--- src/rtl/seg7_scan_controller.sv ---
// rtl/seg7_scan_controller.sv - 8-digit seven-segment scan scheduler with double-buffered word load
// Optional leading-zero blanking when SEG7_LZB_EN is defined.
module seg7_scan_controller #(
   parameter int SCAN_DIV  = 100000,
   parameter int BLANK_CYC = 16
) (
   input  logic        Clk,
   input  logic        Rst,
   input  logic        load_valid,
   output logic        load_ready,
   input  logic [31:0] load_data,
   input  logic [7:0]  dp_in,
   output logic [6:0]  out7,
   output logic        dp_out,
   output logic [7:0]  en_out,
   output logic        frame_done
);

   localparam int MAXC = (SCAN_DIV > BLANK_CYC) ? SCAN_DIV : BLANK_CYC;
   localparam int CW   = $clog2(MAXC + 1);
   localparam logic [CW-1:0] SHOW_LAST  = CW'(SCAN_DIV - 1);
   localparam logic [CW-1:0] BLANK_LAST = (BLANK_CYC > 0) ? CW'(BLANK_CYC - 1) : '0;

   typedef enum logic {SHOW, BLANK} state_t;

   state_t        state, state_nxt;
   logic [CW-1:0] cnt, cnt_nxt;
   logic [2:0]    idx, idx_nxt;
   logic          wrap;

   logic [31:0]   active, pend_data;
   logic [7:0]    dp_act, pend_dp;
   logic          pend_full, pend_full_nxt, xfer;
   logic [3:0]    nib;
   logic [7:0]    lz;

   function automatic logic [6:0] enc(input logic [3:0] n);
      case (n)
         4'h0: enc = 7'h40;  4'h1: enc = 7'h79;  4'h2: enc = 7'h24;  4'h3: enc = 7'h30;
         4'h4: enc = 7'h19;  4'h5: enc = 7'h12;  4'h6: enc = 7'h02;  4'h7: enc = 7'h78;
         4'h8: enc = 7'h00;  4'h9: enc = 7'h10;  4'hA: enc = 7'h08;  4'hB: enc = 7'h03;
         4'hC: enc = 7'h46;  4'hD: enc = 7'h21;  4'hE: enc = 7'h06;  default: enc = 7'h0E;
      endcase
   endfunction

   always_ff @(posedge Clk or negedge Rst) begin
      if (!Rst) begin
         state <= SHOW;
         cnt   <= '0;
         idx   <= '0;
      end else begin
         state <= state_nxt;
         cnt   <= cnt_nxt;
         idx   <= idx_nxt;
      end
   end

   always_comb begin
      state_nxt = state;
      cnt_nxt   = cnt + CW'(1);
      idx_nxt   = idx;
      wrap      = 1'b0;
      case (state)
         SHOW: begin
            if (cnt == SHOW_LAST) begin
               cnt_nxt = '0;
               if (BLANK_CYC == 0) begin
                  idx_nxt = idx + 3'd1;
                  wrap    = (idx == 3'd7);
               end else begin
                  state_nxt = BLANK;
               end
            end
         end
         BLANK: begin
            if (cnt == BLANK_LAST) begin
               cnt_nxt   = '0;
               idx_nxt   = idx + 3'd1;
               wrap      = (idx == 3'd7);
               state_nxt = SHOW;
            end
         end
         default: begin
            state_nxt = SHOW;
            cnt_nxt   = '0;
         end
      endcase
   end

   // Ready is low whenever pending is full, so a transfer never meets a swap on one edge.
   assign xfer          = load_valid & load_ready;
   assign pend_full_nxt = xfer ? 1'b1 : (wrap ? 1'b0 : pend_full);
   assign nib           = active[{idx, 2'b00} +: 4];

`ifdef SEG7_LZB_EN
   logic hz;
   always_comb begin
      lz = 8'h00;
      hz = 1'b1;
      for (int i = 7; i >= 1; i--) begin
         hz    = hz & (active[4*i +: 4] == 4'h0);
         lz[i] = hz;
      end
   end
`else
   assign lz = 8'h00;
`endif

   always_ff @(posedge Clk or negedge Rst) begin
      if (!Rst) begin
         active     <= '0;
         dp_act     <= '0;
         pend_data  <= '0;
         pend_dp    <= '0;
         pend_full  <= 1'b0;
         load_ready <= 1'b1;
         en_out     <= 8'hFF;
         out7       <= 7'h7F;
         dp_out     <= 1'b1;
         frame_done <= 1'b0;
      end else begin
         if (wrap && pend_full) begin
            active <= pend_data;
            dp_act <= pend_dp;
         end
         if (xfer) begin
            pend_data <= load_data;
            pend_dp   <= dp_in;
         end
         pend_full  <= pend_full_nxt;
         load_ready <= ~pend_full_nxt;
         frame_done <= wrap;
         if (state == SHOW) begin
            en_out <= ~(8'h01 << idx);
            out7   <= lz[idx] ? 7'h7F : enc(nib);
            dp_out <= ~dp_act[idx];
         end else begin
            en_out <= 8'hFF;
            out7   <= 7'h7F;
            dp_out <= 1'b1;
         end
      end
   end

endmodule
--- config.mk ---
export PLATFORM = asap7
export DESIGN_NAME = seg7_scan_controller
export DESIGN_NICKNAME = d
export VERILOG_FILES = /design/src/rtl/seg7_scan_controller.sv
export SDC_FILE = /design/constraint.sdc
export NUM_CORES = 1
export LEC_CHECK = 0
export BUFFER_PORTS_ARGS = -buffer_cell BUFx2_ASAP7_75t_R
export CAP_MARGIN = 15
export CELL_PAD_IN_SITES_DETAIL_PLACEMENT = 2
export CELL_PAD_IN_SITES_GLOBAL_PLACEMENT = 2
export CORE_AREA = 1 1 16.5 16.7
export CORNER = TC
export DETAILED_ROUTE_END_ITERATION = 10
export DIE_AREA = 0 0 17.5 17.7
export PLACE_DENSITY = 0.78
export SLEW_MARGIN = 15
export SYNTH_ARGS = -nofsm -noshare
export SYNTH_HDL_FRONTEND = slang
export SYNTH_SLANG_ARGS = --single-unit
export TNS_END_PERCENT = 50
--- constraint.sdc ---
# times in ps, capacitances in fF
create_clock -name Clk -period 490 [get_ports Clk]
set_input_delay 147 -clock Clk [delete_from_list [all_inputs] [get_ports Clk]]
set_output_delay 147 -clock Clk [all_outputs]
set_load 5 [all_outputs]
--- asap7_excerpts/config.mk ---
# Some lines of asap7/config.mk
# A value set with ?= is a default, which the design's own settings replace.
export DONT_USE_CELLS          = *x1p*_ASAP7* *xp*_ASAP7*
export DONT_USE_CELLS          += SDF* ICG*
export IO_PLACER_H             ?= M4
export IO_PLACER_V             ?= M5
export MIN_ROUTING_LAYER       ?= M2
export MIN_CLK_ROUTING_LAYER   ?= M4
export MAX_ROUTING_LAYER       ?= M7
--- asap7_excerpts/tech.lef ---
# Some lines of asap7/lef/asap7_tech_1x_201209.lef
LAYER M1
  TYPE ROUTING ;
  DIRECTION VERTICAL ;
  PITCH 0.036 ;
  WIDTH 0.018 ;
END M1
LAYER M2
  TYPE ROUTING ;
  DIRECTION HORIZONTAL ;
  WIDTH 0.018 ;
  PITCH 0.045 0.036 ;
END M2
LAYER M3
  TYPE ROUTING ;
  DIRECTION VERTICAL ;
  PITCH 0.036 ;
  WIDTH 0.018 ;
END M3
LAYER M4
  TYPE ROUTING ;
  DIRECTION HORIZONTAL ;
  PITCH 0.048 ;
  WIDTH 0.024 ;
END M4
LAYER M5
  TYPE ROUTING ;
  DIRECTION VERTICAL ;
  PITCH 0.048 ;
  WIDTH 0.024 ;
END M5
LAYER M6
  TYPE ROUTING ;
  DIRECTION HORIZONTAL ;
  PITCH 0.064 ;
  WIDTH 0.032 ;
END M6
LAYER M7
  TYPE ROUTING ;
  DIRECTION VERTICAL ;
  PITCH 0.064 ;
  WIDTH 0.032 ;
  TYPE ROUTING ;
  DIRECTION VERTICAL ;
END M7
# Some lines of asap7/lef/asap7sc7p5t_28_R_1x_220121a.lef
SITE asap7sc7p5t
  CLASS CORE ;
  SIZE 0.054 BY 0.270 ;
END asap7sc7p5t
--- asap7_excerpts/setRC.tcl ---
# Some lines of asap7/setRC.tcl
# kohm/um and fF/um, for estimates until the routed wires are extracted.
set_layer_rc -layer M2 -resistance 4.62311E-02 -capacitance 1.84542E-01
set_layer_rc -layer M3 -resistance 3.63251E-02 -capacitance 1.53955E-01
set_layer_rc -layer M4 -resistance 2.03083E-02 -capacitance 1.89434E-01
set_layer_rc -layer M5 -resistance 1.93005E-02 -capacitance 1.71593E-01
set_layer_rc -layer M6 -resistance 1.18619E-02 -capacitance 1.76146E-01
set_layer_rc -layer M7 -resistance 1.25311E-02 -capacitance 1.47030E-01
set_wire_rc -signal -resistance 3.23151E-02 -capacitance 1.73323E-01
set_wire_rc -clock -resistance 5.13971E-02 -capacitance 1.44549E-01
--- asap7_excerpts/cells.lib ---
/* Excerpt of the cell library that the flow read, with its values unchanged. Cells: for some kinds
   of gate, the type with the most total area after synthesis. It also covers part of the worst
   setup path after synthesis. Some of that path's arcs have their delay table, in full. Of an arc's
   conditions, only those that set its delay on the path are kept. Further tables are examples, with
   their first few index points only. Units and nominal conditions, the same in each file, are given
   once. Other cells, attributes and tables are omitted. */
/* asap7/lib/NLDM/asap7sc7p5t_AO_RVT_TT_nldm_211120.lib.gz */
library (asap7sc7p5t_AO_RVT_TT_nldm_211120) {
  delay_model : table_lookup;
  capacitive_load_unit (1,ff);
  leakage_power_unit : "1pW";
  time_unit : "1ps";
  voltage_unit : "1V";
  input_threshold_pct_fall : 50;
  input_threshold_pct_rise : 50;
  nom_temperature : 25;
  nom_voltage : 0.7;
  output_threshold_pct_fall : 50;
  output_threshold_pct_rise : 50;
  slew_lower_threshold_pct_fall : 10;
  slew_lower_threshold_pct_rise : 10;
  slew_upper_threshold_pct_fall : 90;
  slew_upper_threshold_pct_rise : 90;
  operating_conditions (PVT_0P7V_25C) {
    process : 1;
    temperature : 25;
    voltage : 0.7;
  }
  cell (AOI21x1_ASAP7_75t_R) {
    area : 0.11664;
    leakage_power () {
      value : 126.959;
    }
    pin (Y) {
      direction : output;
      function : "(!A1 * !B) + (!A2 * !B)";
    }
    pin (A1) {
      direction : input;
      capacitance : 1.11252;
    }
    pin (A2) {
      direction : input;
      capacitance : 0.963289;
    }
    pin (B) {
      direction : input;
      capacitance : 1.13437;
    }
  }
}
/* asap7/lib/NLDM/asap7sc7p5t_SEQ_RVT_TT_nldm_220123.lib */
library (asap7sc7p5t_SEQ_RVT_TT_nldm_220123) {
  power_lut_template (passive_power_template_7x1) {
    variable_1 : input_transition_time;
  }
  cell (DFFASRHQNx1_ASAP7_75t_R) {
    area : 0.37908;
    leakage_power () {
      value : 288.555;
    }
    pin (QN) {
      direction : output;
      function : "IQN";
    }
    pin (CLK) {
      direction : input;
      capacitance : 0.462899;
      internal_power () {
        when : "(!D * !RESETN * !SETN * !QN)";
        rise_power (passive_power_template_7x1) {
          index_1 ("5, 10, 20");
          values ( \
            "0.267014, 0.264108, 0.259228" \
          );
        }
      }
    }
    pin (D) {
      direction : input;
      capacitance : 0.561679;
    }
    pin (RESETN) {
      direction : input;
      capacitance : 0.73979;
    }
    pin (SETN) {
      direction : input;
      capacitance : 1.07945;
    }
    ff (IQN,IQNN) {
      clear : "!SETN";
      clocked_on : "CLK";
      next_state : "!D";
      preset : "!RESETN";
    }
  }
}
/* asap7/lib/NLDM/asap7sc7p5t_SIMPLE_RVT_TT_nldm_211120.lib.gz */
library (asap7sc7p5t_SIMPLE_RVT_TT_nldm_211120) {
  lu_table_template (delay_template_7x7_x1) {
    variable_1 : input_net_transition;
    variable_2 : total_output_net_capacitance;
  }
  power_lut_template (power_template_7x7_x1) {
    variable_1 : input_transition_time;
    variable_2 : total_output_net_capacitance;
  }
  cell (AND2x2_ASAP7_75t_R) {
    area : 0.08748;
    leakage_power () {
      value : 149.786;
    }
    pin (Y) {
      direction : output;
      function : "(A * B)";
      internal_power () {
        related_pin : "B";
        rise_power (power_template_7x7_x1) {
          index_1 ("5, 10");
          index_2 ("1.44, 2.88, 5.76");
          values ( \
            "0.175097, 0.183024, 0.191141", \
            "0.171715, 0.179555, 0.187858" \
          );
        }
      }
    }
    pin (A) {
      direction : input;
      capacitance : 0.483326;
    }
    pin (B) {
      direction : input;
      capacitance : 0.526322;
    }
  }
  cell (NOR2x1_ASAP7_75t_R) {
    area : 0.08748;
    leakage_power () {
      value : 82.0628;
    }
    pin (Y) {
      direction : output;
      function : "(!A * !B)";
    }
    pin (A) {
      direction : input;
      capacitance : 1.00136;
    }
    pin (B) {
      direction : input;
      capacitance : 1.01718;
    }
  }
  cell (OR4x1_ASAP7_75t_R) {
    area : 0.10206;
    pin (Y) {
      direction : output;
      function : "(A) + (B) + (C) + (D)";
      timing () {
        related_pin : "D";
        timing_sense : positive_unate;
        timing_type : combinational;
        cell_fall (delay_template_7x7_x1) {
          index_1 ("5, 10, 20, 40, 80, 160, 320");
          index_2 ("0.72, 1.44, 2.88, 5.76, 11.52, 23.04, 46.08");
          values ( \
            "36.674, 40.7448, 47.3437, 58.3922, 78.1093, 115.792, 190.54", \
            "37.6846, 41.7428, 48.3407, 59.393, 79.099, 116.809, 191.546", \
            "39.549, 43.6281, 50.2253, 61.2706, 80.98, 118.685, 193.412", \
            "42.9612, 47.0284, 53.5922, 64.6341, 84.3385, 122.039, 196.768", \
            "47.8582, 52.0525, 58.8766, 70.0989, 89.9795, 127.712, 202.461", \
            "54.7942, 59.236, 66.3184, 77.8726, 98.0583, 136.125, 210.858", \
            "65.7483, 70.5089, 78.165, 90.1969, 110.737, 148.931, 224.166" \
          );
        }
      }
    }
    pin (A) {
      direction : input;
      capacitance : 0.596175;
    }
    pin (B) {
      direction : input;
      capacitance : 0.551855;
    }
    pin (C) {
      direction : input;
      capacitance : 0.547777;
    }
    pin (D) {
      direction : input;
      capacitance : 0.567232;
    }
  }
  cell (XNOR2x1_ASAP7_75t_R) {
    area : 0.17496;
    pin (Y) {
      direction : output;
      function : "(A * B) + (!A * !B)";
      timing () {
        related_pin : "B";
        timing_sense : negative_unate;
        timing_type : combinational;
        when : "!A";
        cell_rise (delay_template_7x7_x1) {
          index_1 ("5, 10, 20, 40, 80, 160, 320");
          index_2 ("0.72, 1.44, 2.88, 5.76, 11.52, 23.04, 46.08");
          values ( \
            "10.1242, 13.0372, 18.7106, 29.9087, 52.2029, 96.7051, 185.629", \
            "11.5028, 14.4283, 20.1253, 31.3396, 53.6465, 98.1679, 187.09", \
            "13.9732, 17.0987, 22.7931, 34.0636, 56.2864, 100.843, 189.782", \
            "17.5456, 21.2578, 27.8276, 39.3566, 61.7714, 106.308, 195.071", \
            "22.6463, 27.2954, 35.4204, 49.0913, 72.5696, 117.026, 205.935", \
            "29.7782, 35.7739, 46.3517, 62.8965, 91.4017, 138.868, 228.032", \
            "40.2889, 48.3615, 61.8133, 83.3648, 118.986, 176.064, 270.828" \
          );
        }
      }
    }
    pin (A) {
      direction : input;
      capacitance : 1.51956;
    }
    pin (B) {
      direction : input;
      capacitance : 1.51635;
    }
  }
}
# Cells and area after synthesis, for the excerpt's cell types
# lib_cell count total_area_um2
set synth_cell_usage {}
lappend synth_cell_usage {DFFASRHQNx1 120 45.490}
lappend synth_cell_usage {AND2x2 68 5.949}
lappend synth_cell_usage {AOI21x1 41 4.782}
lappend synth_cell_usage {NOR2x1 44 3.849}
lappend synth_cell_usage {OR4x1 11 1.123}
lappend synth_cell_usage {XNOR2x1 1 0.175}
lappend synth_cell_usage {{other types (24)} 234 20.981}
lappend synth_cell_usage {{all cells} 519 82.348}

# Cell delays on the worst setup path before layout
# OpenSTA, ideal clock, no wires.
dict set report synth_path_start {
  path_type {flip-flop to flip-flop}
  launch_clk_at_ps 0.0
}
# lib_cell pins edges in_slew_ps fanout output_load_fF cell_delay_ps t_out_ps
set synth_path_arcs {}
lappend synth_path_arcs {DFFASRHQNx1 {CLK to QN} {rise to fall} 0.0 5 3.53 68.5 68.5}
lappend synth_path_arcs {OR5x1 {E to Y} {fall to fall} 42.3 6 4.12 68.8 137.4}
lappend synth_path_arcs {OR5x1 {E to Y} {fall to fall} 39.6 5 4.12 68.5 205.9}
lappend synth_path_arcs {OR3x2 {B to Y} {fall to fall} 39.6 5 3.51 48.1 254.0}
lappend synth_path_arcs {OR4x1 {D to Y} {fall to fall} 21.9 2 2.11 47.0 301.0}
lappend synth_path_arcs {XNOR2x1 {B to Y} {fall to rise} 23.9 1 0.99 15.9 316.9}
lappend synth_path_arcs {AND2x4 {B to Y} {rise to rise} 19.0 1 0.56 20.2 337.0}
dict set report synth_capture {
  arrival_time_ps 337.0
  required_ps 471.5
  setup_slack_ps 134.5
}

==> impl_metrics.ini <==
[sta]
drv_slew = 0
layout_min_cycle_time_ps = 393
worst_slew_pin_slew_ps = 208
worst_clock_skew_ps = 8.44
setup-violations-final = 0
period_share = 0.803
rsz0062_at_grt = false
slew_headroom = 0.350
maxClockFrequency_mhz = 2540
final.setup.tns_ps = 0
timing_hold_violations_final = 0

[worst_hold_path]
hold_path.startpoint = pend_data[9]
holdCritPathClass = register to register

[setup_path]
worstSetupStartpoint = cnt[0]
worst-path-max-fanout = 40
cp-start-kind = register
required_ps = 553
regToRegStartpoint = cnt[0]
worst_setup_path_end_kind = register
critical_path_class = register to register
data_arrival_at_the_endpoint_of_the_critical_path_ps = 457

[logic_synthesis]
yosys.cell_count.top_type = DFFASRHQNx1_ASAP7_75t_R
ys_dominant_reg_cell = DFFASRHQNx1_ASAP7_75t_R
yosys.area.top_type_share = 0.552
ys_seq_area_frac = 0.552
yosys.cell_types.count = 30
most_frequent_cells_after_synthesis = DFFASRHQNx1_ASAP7_75t_R (120), AND2x2_ASAP7_75t_R (68), AO21x1_ASAP7_75t_R (49)
synthCells = 519
ys_warn_count = 1
ys_top_cells_by_area = DFFASRHQNx1_ASAP7_75t_R (55%), AND2x2_ASAP7_75t_R (7.2%), AOI21x1_ASAP7_75t_R (5.8%)
synth_top_area_cell = DFFASRHQNx1_ASAP7_75t_R
flop_and_latch_count_out_of_synthesis = 120
synth_area_um2 = 82.3
syn_area_cell_um2 = 0.159
ys_async_sr_fraction = 1.00

[cts]
cts_buffers = 17
worst_skew_pair.late_latency_ps = 86
cts_max_level = 4
cts.path.max_buffers = 2
root_buffer = BUFx4_ASAP7_75t_R
clock_sink_count = 120
cts_hold_buffers = 0
cts_tree = built
cts_setup_buffers = 0
clk_transition_reported_paths_ps = 14
cts-resized-gates = 0

[route]
final_antenna_violating_net_count = 0
viasPerCell = 6.37
drtPass1Iterations = 4
vias = 5257
detail_route.drc_violations = 0
drt_iter0_markers = 138
wire_per_inst_um = 1.98
routed_wirelength_um = 1640

[final_layout]
combined_flip_flop_and_latch_cell_area_um2 = 45.5
drive_gt1_frac = 0.280
final_net_count = 743
post_route_insts_no_fill = 825
flow.area_growth_from_synthesis_pct = 20.8
insertedDiodeCount = 0
multiInputGateArea_um2 = 33.0
fin_area_um2 = 99.5
filler_cell_count = 1417

[power]
cellPowerDensity_mw_per_mm2 = 5320
peakVddDrop_v = 0.00173
post-layout-total-power_uw = 529
power.static_leakage_uw = 0.0802

[grt]
globalRoute.totalOverflow = 0
globalRouteTotalUtil = 0.0673
grt_pass1_vias = 5339
grt_start_max_net_pins = 52
grt_pass1_wl_um = 2710

[placed_design]
port-buffer-count = 60
place_congestion = 0.553
placed_cell_area_um2 = 94.4
dp.final_hpwl_um = 1230
dp_cells = 795

[floorplanning]
floorplan.die.height_um = 17.7
floorplan.initialDensity = 0.346
die_w_um = 17.5
top_level_ports = 61
die-area_um2 = 310
placeable_core_area_um2 = 238
row_count = 57

[status]
outcome = complete, no violations

[run]
max-cap-violations = 0
==> logic make-up (layout without fill, tap and decap cells) <==
family,after synthesis,in the layout,synth area share
AOI/OAI and AO/OA,121,121,0.160
xor gates and xnor gates,11,11,0.0216
adders and majority gates,1,1,0.00159
buffers and inverters,68,141,0.0464
DFF,120,120,0.552
other,1,120,0.000531
and+or+nand+nor,197,197,0.217
==> final timing paths <==
| check | slack (ps) | end | cells past startpoint |
|---|---|---|---|
| worst min-delay path | 53 | active[9] | 1 |
| worst max-delay path | 97 | active[12] | 7 |
| worst min register to register | 53 | active[9] | 1 |
| max in group asynchronous | 270 | active[29] | 2 |
| min in group asynchronous | 79 | active[24] | 1 |
| worst max register to register | 97 | active[12] | 7 |
==> metal layers <==
| layer | wire length, um | track usage | vias up | share of wire |
|---|---|---|---|---|
| M4 | 84 | 0.0222 | 46 | 0.051 |
| M3 | 826 | 0.133 | 197 | 0.51 |
| M1 | - | - | 1981 | - |
| M6 | 0 | 0 | 0 | 0 |
| M5 | 45 | 0.0213 | 0 | 0.028 |
| M7 | 0 | 0 | - | 0 |
| M2 | 678 | 0.154 | 3033 | 0.41 |
==> cell usage in the layout, fill, tap and decap left out, types with 3 or more instances in the layout <==
master	netlist	final
TIEHIx1_ASAP7_75t_R	1	120
BUFx8_ASAP7_75t_R	0	3
NOR2x1_ASAP7_75t_R	44	44
AO21x1_ASAP7_75t_R	49	49
INVx3_ASAP7_75t_R	0	3
NAND2x1_ASAP7_75t_R	22	22
BUFx3_ASAP7_75t_R	0	10
OR3x1_ASAP7_75t_R	11	11
OR2x2_ASAP7_75t_R	3	3
OA21x2_ASAP7_75t_R	3	3
AOI22x1_ASAP7_75t_R	4	4
OA211x2_ASAP7_75t_R	9	9
BUFx2_ASAP7_75t_R	29	61
AO221x1_ASAP7_75t_R	5	5
OAI21x1_ASAP7_75t_R	6	6
AND3x1_ASAP7_75t_R	16	16
OR5x1_ASAP7_75t_R	4	4
XOR2x2_ASAP7_75t_R	7	7
OR4x1_ASAP7_75t_R	11	11
BUFx10_ASAP7_75t_R	0	20
INVx1_ASAP7_75t_R	39	39
AND4x1_ASAP7_75t_R	15	15
DFFASRHQNx1_ASAP7_75t_R	120	120
XNOR2x2_ASAP7_75t_R	3	3
AND2x2_ASAP7_75t_R	68	68
AOI21x1_ASAP7_75t_R	41	41
==> flip-flops by register name (all words and copies together), names as in the netlist, 3 cells and up <==
signal     flops
active        32
cnt           17
dp_act         8
en_out         8
idx            3
out7           7
pend_data     32
pend_dp        8
==> through the flow <==
stage	util	hold WS (ps)	setup WS [ps]
2_1_floorplan	-	57.2	134
3_3_place_gp	0.397	59.7	106
3_5_place_dp	0.397	59.9	97.9
4_1_cts	0.419	55.6	98.1
5_1_grt	0.419	57.1	83.7
6_report	0.419	53.4	96.5
==> cell type report <==
cell class,count,share of cell area
clock buffers,25,0.0467
clock inverters,5,0.00410
inverters,39,0.0171
multi-input cells,330,0.332
flip-flops and latches,120,0.457
well taps,114,0.0334
tie cells,120,0.0528
repair buffers,72,0.0570
==> worst max-delay path, stage by stage (launching register included) <==
cell and delay (ps):
DFFASRHQNx1_ASAP7_75t_R 76, OR3x1_ASAP7_75t_R 43, OR2x2_ASAP7_75t_R 32, OR4x1_ASAP7_75t_R 57, OR5x1_ASAP7_75t_R 53, BUFx3_ASAP7_75t_R 43
AND2x2_ASAP7_75t_R 41, AOI21x1_ASAP7_75t_R 13
==> where the power goes <==
group	switching, uW	internal, uW
Clock	117	196
Combinational	14.0	4.91
Sequential	0	197
Total	131	398
No activity file was read; power rests on OpenSTA's default activity.
